File: config.mk
export PLATFORM = ihp-sg13g2
export DESIGN_NAME = demux_1in_3out
export DESIGN_NICKNAME = d
export VERILOG_FILES = /design/src/rtl/demux_1in_3out.sv
export SDC_FILE = /design/constraint.sdc
export NUM_CORES = 1
export LEC_CHECK = 0
export ABC_CLOCK_PERIOD_IN_PS = 2800
export BUFFER_PORTS_ARGS = -buffer_cell sg13g2_buf_2
export CORE_UTILIZATION = 50
export DETAILED_ROUTE_END_ITERATION = 10
export GPL_TIMING_DRIVEN = 0
export PLACE_DENSITY = 0.89
export SLEW_MARGIN = 20
export SYNTH_ARGS = -nofsm -noshare
export SYNTH_HDL_FRONTEND = slang
export SYNTH_SLANG_ARGS = --single-unit
File: constraint.sdc
create_clock -name clk -period 2.8 [get_ports clk]
set_input_delay 0.14 -clock clk [delete_from_list [all_inputs] [get_ports clk]]
set_output_delay 0.14 -clock clk [all_outputs]
set_load 0.05 [all_outputs]
File: src/rtl/demux_1in_3out.sv
// demux_1in_3out: routes one valid/ready input stream to one of three
// single-entry output slots (A, B, C) chosen by Sel. Sel=3 is an illegal
// destination: the word is accepted and dropped, a sticky error flag is set
// and a saturating drop counter is incremented.
//
// Ports
//   clk             rising-edge clock
//   reset           asynchronous active-high reset
//   DatoIn, Sel     word to route and its destination (0=A, 1=B, 2=C, 3=drop)
//   ValidIn         DatoIn/Sel are valid this cycle
//   ReadyIn         block accepts the presented word this cycle
//   DatoX, ValidX   holding register contents / occupancy for X in {A,B,C}
//   ReadyX          consumer of X accepts the held word
//   ErrSel          sticky: a word with Sel=3 was accepted
//   CuentaDescartes saturating count of words dropped for Sel=3
module demux_1in_3out #(
  parameter int unsigned WIDTH = 32
) (
  input  logic             clk,
  input  logic             reset,
  input  logic [WIDTH-1:0] DatoIn,
  input  logic [1:0]       Sel,
  input  logic             ValidIn,
  output logic             ReadyIn,
  output logic [WIDTH-1:0] DatoA,
  output logic [WIDTH-1:0] DatoB,
  output logic [WIDTH-1:0] DatoC,
  output logic             ValidA,
  output logic             ValidB,
  output logic             ValidC,
  input  logic             ReadyA,
  input  logic             ReadyB,
  input  logic             ReadyC,
  output logic             ErrSel,
  output logic [7:0]       CuentaDescartes
);

  localparam int unsigned NumSlots = 3;

  logic [WIDTH-1:0] dat_q [NumSlots];
  logic [2:0]       val_q;
  logic [2:0]       rdy_out;
  logic [2:0]       load;
  logic [2:0]       drain;
  logic             in_xfer;
  logic             drop;
  logic             err_q;
  logic [7:0]       cnt_q;

  assign rdy_out = {ReadyC, ReadyB, ReadyA};

  // Slot can take a word when empty or when it is being drained this edge.
  // Independent of ValidIn so upstream may wait on ReadyIn without deadlock.
  always_comb begin
    ReadyIn = 1'b1;
    unique case (Sel)
      2'd0:    ReadyIn = ~val_q[0] | rdy_out[0];
      2'd1:    ReadyIn = ~val_q[1] | rdy_out[1];
      2'd2:    ReadyIn = ~val_q[2] | rdy_out[2];
      default: ReadyIn = 1'b1;
    endcase
  end

  assign in_xfer = ValidIn & ReadyIn;
  assign drop    = in_xfer & (Sel == 2'd3);

  always_comb begin
    load  = '0;
    drain = '0;
    for (int i = 0; i < NumSlots; i++) begin
      load[i]  = in_xfer & (Sel == 2'(i));
      drain[i] = val_q[i] & rdy_out[i];
    end
  end

  // A load on the same edge as a drain replaces the word and keeps the slot
  // valid, so the old word leaves and the new one arrives without a bubble.
  always_ff @(posedge clk or posedge reset) begin
    if (reset) begin
      for (int i = 0; i < NumSlots; i++) begin
        dat_q[i] <= '0;
      end
      val_q <= '0;
    end else begin
      for (int i = 0; i < NumSlots; i++) begin
        if (load[i]) begin
          dat_q[i] <= DatoIn;
          val_q[i] <= 1'b1;
        end else if (drain[i]) begin
          val_q[i] <= 1'b0;
        end
      end
    end
  end

  always_ff @(posedge clk or posedge reset) begin
    if (reset) begin
      err_q <= 1'b0;
      cnt_q <= '0;
    end else if (drop) begin
      err_q <= 1'b1;
      if (cnt_q != 8'hFF) begin
        cnt_q <= cnt_q + 8'd1;
      end
    end
  end

  assign DatoA           = dat_q[0];
  assign DatoB           = dat_q[1];
  assign DatoC           = dat_q[2];
  assign ValidA          = val_q[0];
  assign ValidB          = val_q[1];
  assign ValidC          = val_q[2];
  assign ErrSel          = err_q;
  assign CuentaDescartes = cnt_q;

endmodule

==> impl_results.md, run 1 <==
- Status: complete, but fails checks
- Violated checks: max-fanout violations
- CP Launch Type: input pin
- DP Cell Count: 439
- Register area: 5290 µm²
- Filler cells: 656
- HPWL Detailed: 12400 µm
- Clk sinks: 108
- Syn nets: 303
- Largest net degree at the start of global routing: 17
- Power Density: 440 nW/µm²
- Cell mode on critical path: buf_1
- Slew headroom: 87.8%
- Sequential element share of the synthesized area: 68.1%
- TAP cells: 0
- YS warnings: 1
- I/O pin count: 149
- RR Startpoint: val_q[0]
- DRC viols: 0
- Flop pwr share: 57.7%
- Final count of hold timing violations: 0
- Cell-internal power: 3.29 mW
- Clock transition at path regs: 0.04 ns
- Final Core Density: 68.3%
- Post-CTS setup buffers: 0
- Post-Synthesis Cells: 263
- Hold Path Class: in2reg
- Worst slew pin tran: 0.307 ns
- Syn avg cell area: 29.5 µm²
- Setup crit start: Sel[0]
- Setup TNS: 0 ns
- Vias in the first global route: 3098
- CTS Buf Count: 17
- Multi-input logic area: 2190 µm²
- First-pass DRT Iterations: 4
- Top delay family on crit path: buffers and inverters
- Area leader, netlist: dfrbpq_1
- CTS tree: built
- Cell chain of the critical path: dlygate4sd3_1, buf_16, buf_1, and3_1, buf_2, buf_8, buf_1, mux2_1
- Max-slew violation count: 0
- Commonest cells after routing, fill and taps aside: 148 x buf_2, 108 x dfrbpq_1, 99 x mux2_1
- Pins over their fanout limit: 1
- WP data required: 3.02 ns
- Clock power frac: 17.4%
- Max Cap Viol: 0
- Clock Latency Late Sink: 0.34 ns
- Largest stage delay on the critical path: 0.41 ns
- Final nets: 531
- Synth Register Bits: 108
- Gr busiest metal: Metal2
- DIE AREA: 25500 µm²
- Via Count: 2814
- NetSw: 1.22 mW
- Top FF cell, synth: dfrbpq_1
- Post-synth top area share: 68.1%
- Total GRT Usage: 8.41%
- Grt Metal2 use: 21.5%
- Row cnt: 32
- Post-Syn Area: 7770 µm²
- H-tree levels: 4
- Routed Antenna Nets: 0
- Worst clock skew: 0.00393 ns
- Crit Path Category: in2reg
- Final Hold Slack: 0.0242 ns
- Worst hold start: DatoIn[31]
- Commonest non-fill, non-tap cell in the layout: buf_2
- Clock Root Buffer: buf_4
- CP max FO: 8
- Unrepaired setup endpoints after global routing: no
- Sw Ratio: 27.0%
- Final Cycle Share: 54.8%
- Synth top area cells: dfrbpq_1 68%, mux2_1 23%, buf_8 2.7%
- Grt Metal4 use: 0%
- Combinational power share: 24.9%
- CP endpoint kind: flip-flop
- Metal3 usage: 13.1%
- Resize count post-CTS: 0
- Initial drt markers: 116
- Worst Path Buf+Inv: 6
- Core Region: 15000 µm²
- Die H: 160 µm
- Worst vdd ir: 4.46 mV
- Ratio of cells with drive above 1 in the final layout: 36.5%
- Synth unique cells: 22
- Max stage delay cell, worst path: dlygate4sd3_1
- Layout area overhead: 32.1%
- Die extent in x: 160 µm
- Maximum clock rate: 0.652 GHz
- Initial Util: 51.7%
- Area after DPL: 9310 µm²
- Final Cell Area: 10300 µm²
- Congestion Overflow GR: 0
- Final WL: 16200 µm
- PortBufs: 147
- Gpl congestion: 0.582
- Pleak: 387 nW
- DR vias/cell: 5.71
- Global-route wire length before repair: 23900 µm
- Antenna violations before repair: 0
- CTS max path bufs: 2
- Setup violations, final: 0
- Fin cells: 493
- Final min period: 1.53 ns
- Antenna diodes: 0
- Arrival @ worst endpoint: 1.75 ns
- Routed wire per std cell: 32.9 µm
==> kinds of logic after synthesis <==
family                 share of synthesized area (%)
XOR/XNOR                                       0.187
buffers and inverters                           3.71
flip-flops                                      68.1
AO/OA/AOI/OAI                                   1.10
AND/OR/NAND/NOR                                 3.76
multiplexers                                    23.1
==> registers in the layout (all words and copies together) (netlist names) <==
register / cells
ErrSel: 1
DatoA: 32
CuentaDescartes: 8
DatoC: 32
DatoB: 32
val_q: 3
==> synth_stat cells, types with 2 or more instances <==
| cell | number |
|---|---|
| mux2_1 | 99 |
| nand4_1 | 2 |
| a21oi_1 | 2 |
| nor2_2 | 3 |
| nor2_1 | 4 |
| nand3_1 | 2 |
| nand2_1 | 7 |
| dfrbpq_1 | 108 |
| buf_8 | 9 |
| inv_1 | 4 |
| nor2b_1 | 2 |
| nand2b_1 | 6 |
| o21ai_1 | 6 |
==> per-stage QoR <==
stage | worst slack, ns | power (mW)
2_1_floorplan | 0.597 | 3.36
5_1_grt | 1.21 | 4.66
3_3_place_gp | -0.0209 | 3.70
4_1_cts | 1.26 | 4.53
3_5_place_dp | 1.36 | 3.72
6_report | 1.27 | 4.52
==> what timing repair did <==
item | 4_1_cts | 5_1_grt
endpoints found under the hold margin | 25 | 38
hold buffers | 15 | 18
setup endpoints to repair | 0 | 0
==> final timing paths <==
kind,endpoint,cells after the start,slack [ns]
min in group asynchronous,DatoC[8],3,0.14
max,DatoB[7],8,1.27
max reg2reg,DatoA[1],6,1.54
min reg2reg,ErrSel,1,0.29
max in group asynchronous,CuentaDescartes[3],6,1.86
min,DatoA[31],2,0.02
==> layout make-up <==
type,instances,area share [%]
plain buffers,11,2.60
clock buffers,17,3.82
clock inverters,4,0.212
inverters,4,0.212
multi-input cells,140,21.3
flip-flops and latches,108,51.5
repair buffers,209,20.3
==> worst reg2reg max path, stage delays in order (launching register included) <==
cell and delay, ns:
dfrbpq_1 0.18, nand2b_1 0.07, nand2_1 0.10, nor2_2 0.19
buf_8 0.13, buf_1 0.24, mux2_1 0.22
==> layer usage <==
metal	share of wire, %	wire [µm]
Metal5	0	0
Metal2	57	9190
Metal4	0.30	49
Metal3	43	6950
==> power groups by stage <==
stage | clock network, mW | registers (mW) | logic, mW
finish | 0.787 | 2.60 | 1.12
global route | 0.856 | 2.63 | 1.17
CTS | 0.804 | 2.61 | 1.12
detailed placement | 0 | 2.62 | 1.10
global placement | 0 | 2.62 | 1.08
floorplan | 0 | 3.13 | 0.224
Note: power is estimated with default switching activity, not from simulation.
==> run 2, diff against run 1 <==
--- a/config.mk
+++ b/config.mk
@@ -5,7 +5,7 @@
 export SDC_FILE = /design/constraint.sdc
 export NUM_CORES = 1
 export LEC_CHECK = 0
-export ABC_CLOCK_PERIOD_IN_PS = 2800
+export ABC_CLOCK_PERIOD_IN_PS = 1500
 export BUFFER_PORTS_ARGS = -buffer_cell sg13g2_buf_2
 export CORE_UTILIZATION = 50
 export DETAILED_ROUTE_END_ITERATION = 10
==> constraint.sdc (replaced) <==
create_clock -name clk -period 1.5 [get_ports clk]
set_input_delay 0.075 -clock clk [delete_from_list [all_inputs] [get_ports clk]]
set_output_delay 0.075 -clock clk [all_outputs]
set_load 0.05 [all_outputs]
==> run 2 against run 1 <==
  * The flow still finishes with violations (max-fanout violations)
  * Count of clock-buffer cells in the layout did not move
  * Final area rose by 0.83%
  * Final cell count rose by 1.0%
  * Critical path type unchanged
  * Sequential power rose by 87%
  * Largest cell class unchanged
  * Highest routed layer unchanged
  * Clock power rose by 91%
==> impl_results.md, run 2 (synthesis results as in run 1) <==
- Final WL: 17000 µm (+5.2%)
- DR vias/cell: 5.85 (+2.4%)
- Worst slew pin tran: 0.282 ns (-0.0252 ns)
- Clock Latency Late Sink: 0.34 ns (about the same)
- Worst vdd ir: 10.8 mV (+140%)
- CTS tree: built
- DRC viols: 0 (unchanged)
- CTS Buf Count: 17 (unchanged)
- Largest stage delay on the critical path: 0.41 ns (about the same)
- Final Hold Slack: 0.0354 ns (+0.0112 ns)
- Gpl congestion: 0.563 (-3.2%)
- Clock transition at path regs: 0.04 ns (about the same)
- Final count of hold timing violations: 0 (unchanged)
- PortBufs: 147 (unchanged)
- Max Cap Viol: 0 (unchanged)
- Worst Path Buf+Inv: 6 (unchanged)
- Pleak: 395 nW (+2.0%)
- H-tree levels: 4 (unchanged)
- DIE AREA: 25500 µm² (unchanged)
- Clk sinks: 108 (unchanged)
- Worst hold start: Sel[1]
- Row cnt: 32 (unchanged)
- Layout area overhead: 33.2%
- Pins over their fanout limit: 1 (unchanged)
- R2R Path End: DatoA[13]
- Maximum clock rate: 0.709 GHz
- Routed Antenna Nets: 0 (unchanged)
- Final Cycle Share: 94.1%
- Max stage delay cell, worst path: dlygate4sd3_1
- WP data required: 1.71 ns (-1.31 ns)
- Congestion Overflow GR: 0 (unchanged)
- Total GRT Usage: 9.06% (+0.65 points)
- Routed wire per std cell: 34.2 µm (+4.1%)
- Final setup margin: 0.0888 ns (-1.18 ns)
- Clock Root Buffer: buf_4
- Pre-CTS setup slack: 0.125 ns (-1.24 ns)
- Die H: 160 µm (unchanged)
- Via Count: 2912 (+3.5%)
- Post-CTS setup buffers: 0 (unchanged)
- CP max FO: 8 (unchanged)
- Worst Hold Path Cells: 4 (+2)
- Slew headroom: 88.8% (+1.0 points)
- CP Launch Type: input pin
- First-pass DRT Iterations: 4 (unchanged)
- Max-slew violation count: 0 (unchanged)
- Metal3 WL: 7070 µm (+1.7%)
- Crit Path Category: in2reg
- Initial drt markers: 145 (+25%)
- Antenna diodes: 0 (unchanged)
- Worst reg2reg setup slack: 0.18 ns (-1.36 ns)
- Fin cells: 498 (+1.0%)
- Setup TNS: 0 ns (unchanged)
- Hold Path Class: in2reg
- DP Cell Count: 439 (unchanged)
- Antenna violations before repair: 0 (unchanged)
- TAP cells: 0 (unchanged)
- Worst clock skew: 0.00451 ns (+0.000575 ns)
- I/O pin count: 149 (unchanged)
- Initial Util: 51.7% (unchanged)
- Core Region: 15000 µm² (unchanged)
- Unrepaired setup endpoints after global routing: no
- Hold endpoint: val_q[0]
- Routed length on Metal2: 9760 µm (+6.1%)
- Violated checks: max-fanout violations
- Cell mode on critical path: buf_1
- Arrival @ worst endpoint: 1.62 ns (-0.13 ns)
- Final min period: 1.41 ns
- Power, Total: 8.48 mW (+88%)
- Routed wl Metal4: 203 µm (+310%)
- Global-route wire length before repair: 25500 µm (+6.5%)
- RR Startpoint: val_q[0]
- Ratio of cells with drive above 1 in the final layout: 36.5% (about the same)
- Status: complete, but fails checks
- HPWL Detailed: 12400 µm (+0.35%)
- Power Density: 820 nW/µm² (+86%)
- Commonest non-fill, non-tap cell in the layout: buf_2
- Vias in the first global route: 3248 (+4.8%)
- Cell chain of the critical path: dlygate4sd3_1, buf_16, buf_1, and3_1, buf_2, buf_8, buf_1, mux2_1
- Die extent in x: 160 µm (unchanged)
- R2R depth: 6 (unchanged)
- CP endpoint kind: flip-flop
- Largest net degree at the start of global routing: 17 (unchanged)
- CTS max path bufs: 2 (unchanged)
- Top delay family on crit path: buffers and inverters
- Setup violations, final: 0 (unchanged)
- Final nets: 536 (+0.94%)
- Commonest cells after routing, fill and taps aside: 149 x buf_2, 108 x dfrbpq_1, 99 x mux2_1
## run 2: cell count changes in the layout (fill, tap and decap cells not counted)
cell / delta
inv_1: -1
buf_2: +1
inv_2: +1
buf_1: -1
dlygate4sd3_1: +5
## run 2: cell type report
class / count / area, µm²
plain buffers: 11 / 267
clock buffers: 17 / 392
clock inverters: 4 / 21.8
fillers: 605 / 4690
inverters: 4 / 23.6
multi-input cells: 140 / 2190
flip-flops and latches: 108 / 5290
repair buffers: 214 / 2170
## run 2: how the worst max path moves through the flow
stage | startpoint | cells past startpoint | end
after floorplan | reset | 1 | CuentaDescartes[0]
after global placement | reset | 2 | DatoC[3]
after detailed placement | ValidIn | 7 | DatoA[6]
after CTS | Sel[0] | 8 | DatoB[3]
after global routing | ValidIn | 8 | DatoA[1]
final | Sel[0] | 8 | DatoB[11]
## run 2: power by group
part,total (mW),internal [mW],switching [mW]
Sequential,4.86,4.62,0.242
Clock,1.50,0.813,0.684
Combinational,2.12,0.724,1.40
## run 2: routing by layer
layer	track usage, %	share of wire, %	up-vias
Metal5	0	0	-
Metal4	0.142	1.2	0
Metal3	13.4	42	36
Metal2	23.9	57	1388
Metal1	-	-	1488
## run 2: metrics by stage
step                      utilization [%]  cell area (µm²)
after floorplan                         -             7770
after global placement               60.5             9100
after detailed placement             61.9             9310
after CTS                            68.8            10300
after global routing                 68.8            10300
final                                68.8            10300
## run 2: tightest hold or removal path: stages
cell,delay [ns]
buf_2,0.09
nor2b_1,0.06
nand2_1,0.06
o21ai_1,0.06
## run 2: repair_timing
item | in CTS | in global routing
resized for setup | 0 | 1
endpoints found under the hold margin | 101 | 0
hold buffers | 38 | 0
endpoints found under the setup margin | 0 | 2
==> run 3, diff against run 2 <==
--- a/config.mk
+++ b/config.mk
@@ -7,10 +7,10 @@
 export LEC_CHECK = 0
 export ABC_CLOCK_PERIOD_IN_PS = 1500
 export BUFFER_PORTS_ARGS = -buffer_cell sg13g2_buf_2
-export CORE_UTILIZATION = 50
+export CORE_UTILIZATION = 51
 export DETAILED_ROUTE_END_ITERATION = 10
 export GPL_TIMING_DRIVEN = 0
-export PLACE_DENSITY = 0.89
+export PLACE_DENSITY = 0.91
 export SLEW_MARGIN = 20
 export SYNTH_ARGS = -nofsm -noshare
 export SYNTH_HDL_FRONTEND = slang
==> run 3 against run 2 <==
  * The flow still finishes with violations (max-fanout violations)
  * Critical endpoint is now DatoC[28]
  * Fmax rose by 0.99%
  * Critical path type unchanged
  * Routed wire length decreased by 4.5%
  * Final cell count unchanged
  * Setup slack improved by 0.014 ns
  * Sequential share of layout area about the same
  * Die area is 1.5% lower
  * Clock skew increased by 0.00079 ns
==> impl_results.md, run 3 (synthesis results as in run 1) <==
- Status: complete, but fails checks
- Violated checks: max-fanout violations
- Ratio of cells with drive above 1 in the final layout: 36.3% (-0.20 points)
- CP Launch Type: input pin
- Worst hold start: Sel[1]
- Initial Util: 52.3% (+0.61 points)
- Via Count: 2869 (-1.5%)
- Die extent in x: 158 µm (-0.77%)
- Antenna diodes: 0 (unchanged)
- Layout area overhead: 33.2% (about the same)
- Largest net degree at the start of global routing: 17 (unchanged)
- Largest stage delay on the critical path: 0.41 ns (about the same)
- Final min period: 1.40 ns (-0.0138 ns)
- NetSw: 2.28 mW (-2.0%)
- Row cnt: 32 (unchanged)
- RR Startpoint: val_q[2]
- Total GRT Usage: 8.78% (-0.28 points)
- Power Density: 815 nW/µm² (-0.53%)
- Pleak: 381 nW (-3.6%)
- Final WL: 16300 µm (-4.5%)
- Power, Total: 8.44 mW (-0.55%)
- Routed wire per std cell: 32.7 µm (-4.5%)
- DIE AREA: 25100 µm² (-1.5%)
- Worst slew pin tran: 0.291 ns (+0.00990 ns)
- Commonest cells after routing, fill and taps aside: 148 x buf_2, 108 x dfrbpq_1, 99 x mux2_1
- Crit Path Category: in2reg
- DRC viols: 0 (unchanged)
- CP endpoint kind: flip-flop
- Global-route wire length before repair: 24600 µm (-3.4%)
- Worst clock skew: 0.00530 ns (+0.000791 ns)
- DR vias/cell: 5.76 (-1.5%)
- Final nets: 536 (unchanged)
- DR top layer: Metal4
- Worst vdd ir: 7.60 mV (-30%)
- Core Region: 14900 µm² (-1.2%)
- TAP cells: 0 (unchanged)
- Maximum clock rate: 0.716 GHz (+0.99%)
- Combinational power share: 25.0% (about the same)
- Clock power frac: 17.5% (about the same)
- Slew headroom: 88.4% (-0.39 points)
- Area after DPL: 9310 µm² (unchanged)
- Max-slew violation count: 0 (unchanged)
- Clock transition at path regs: 0.04 ns (about the same)
- Flop pwr share: 57.6% (+0.3 points)
- Worst Path Buf+Inv: 5 (-1)
- Congestion Overflow GR: 0 (unchanged)
- CTS tree: built
- Clk sinks: 108 (unchanged)
- First-pass DRT Iterations: 4 (unchanged)
- Top delay family on crit path: buffers and inverters
- Unrepaired setup endpoints after global routing: no
- Routed length on Metal2: 9300 µm (-4.7%)
- Resize count post-CTS: 0 (unchanged)
- Metal3 WL: 6790 µm (-4.0%)
- Clock Root Buffer: buf_4
- Final count of hold timing violations: 0 (unchanged)
- Max Cap Viol: 0 (unchanged)
- I/O pin count: 149 (unchanged)
- Sw Ratio: 27.0% (-0.41 points)
- CTS Buf Count: 17 (unchanged)
- Final Hold Slack: 0.0552 ns (+0.0198 ns)
- Setup TNS: 0 ns (unchanged)
- Antenna violations before repair: 0 (unchanged)
- PortBufs: 147 (unchanged)
- HPWL Detailed: 12300 µm (-0.47%)
- Setup violations, final: 0 (unchanged)
- Die H: 158 µm (-0.77%)
- CP max FO: 8 (unchanged)
- Hold Path Class: in2reg
- Vias in the first global route: 3171 (-2.4%)
- Gpl congestion: 0.543 (-3.6%)
- Routed Antenna Nets: 0 (unchanged)
- H-tree levels: 4 (unchanged)
- CTS max path bufs: 2 (unchanged)
- Initial drt markers: 145 (unchanged)
- Routed wl Metal4: 186 µm (-8.4%)
- Final Cycle Share: 93.2% (-0.92 points)
- Setup crit start: Sel[0]
- Max stage delay cell, worst path: dlygate4sd3_1
- Pins over their fanout limit: 1 (unchanged)
- WP data required: 1.72 ns (about the same)
- Commonest non-fill, non-tap cell in the layout: buf_2
- Clock Latency Late Sink: 0.34 ns (about the same)
- Cell-internal power: 6.16 mW (about the same)
- Cell mode on critical path: buf_1
- Cell chain of the critical path: dlygate4sd3_1, buf_16, buf_1, nor2_2, buf_8, buf_1, mux2_1
- Arrival @ worst endpoint: 1.61 ns (about the same)
- Filler cells: 601 (-0.66%)
- Final Cell Area: 10300 µm² (about the same)
-- run 3: cell types whose count changed in the layout (fill, tap and decap cells not counted) --
cell   previous run  this run
buf_1            28        29
buf_2           149       148
-- run 3: worst min-delay path, delay by kind of cell --
| kind | cells | cell delay [ns] |
|---|---|---|
| compound gates | 1 | 0.06 |
| buf+inv | 1 | 0.09 |
| simple gates | 2 | 0.13 |
-- run 3: final timing paths --
kind,slack (ns),cells past startpoint,endpoint
worst max-delay path,0.10,7,DatoC[28]
max in group asynchronous,0.88,5,DatoC[29]
min in group asynchronous,0.10,3,DatoC[11]
worst min-delay path,0.06,4,val_q[0]
worst max register to register,0.18,6,DatoC[28]
worst min register to register,0.30,1,ErrSel
-- run 3: final cells by class --
cell class / instances / area, µm² / area share [%]
timing repair buffer: 214 / 2160 / 20.9
inverter: 4 / 23.6 / 0.228
buffer: 11 / 267 / 2.58
sequential: 108 / 5290 / 51.1
clock buffer: 17 / 392 / 3.79
multi-input combinational: 140 / 2190 / 21.1
clock inverter: 4 / 21.8 / 0.210
-- run 3: power by group through the flow --
| stage | logic, mW | clock network (mW) | registers (mW) |
|---|---|---|---|
| after global placement | 2.01 | 0 | 4.87 |
| after floorplan | 0.419 | 0 | 5.83 |
| after detailed placement | 2.06 | 0 | 4.89 |
| after CTS | 2.12 | 1.51 | 4.86 |
| after global routing | 2.20 | 1.60 | 4.91 |
| final | 2.11 | 1.47 | 4.86 |
-- run 3: timing repair --
action,4_1_cts,5_1_grt
setup buffers,0,0
hold buffers,38,0
setup endpoints to repair,0,0
hold endpoints to repair,100,0
-- run 3: through the flow --
step	utilization, %	worst slack [ns]	instances
global placement	61.2	-0.0710	410
floorplan	-	0.272	263
detailed placement	62.7	0.135	439
CTS	69.6	0.0648	498
finish	69.6	0.103	498
global route	69.6	0.0206	498
-- run 3: per-layer routing --
metal	vias up	GRT usage [%]
Metal3	30	13.1
Metal2	1358	23.3
Metal5	-	0
Metal1	1481	-
Metal4	0	0
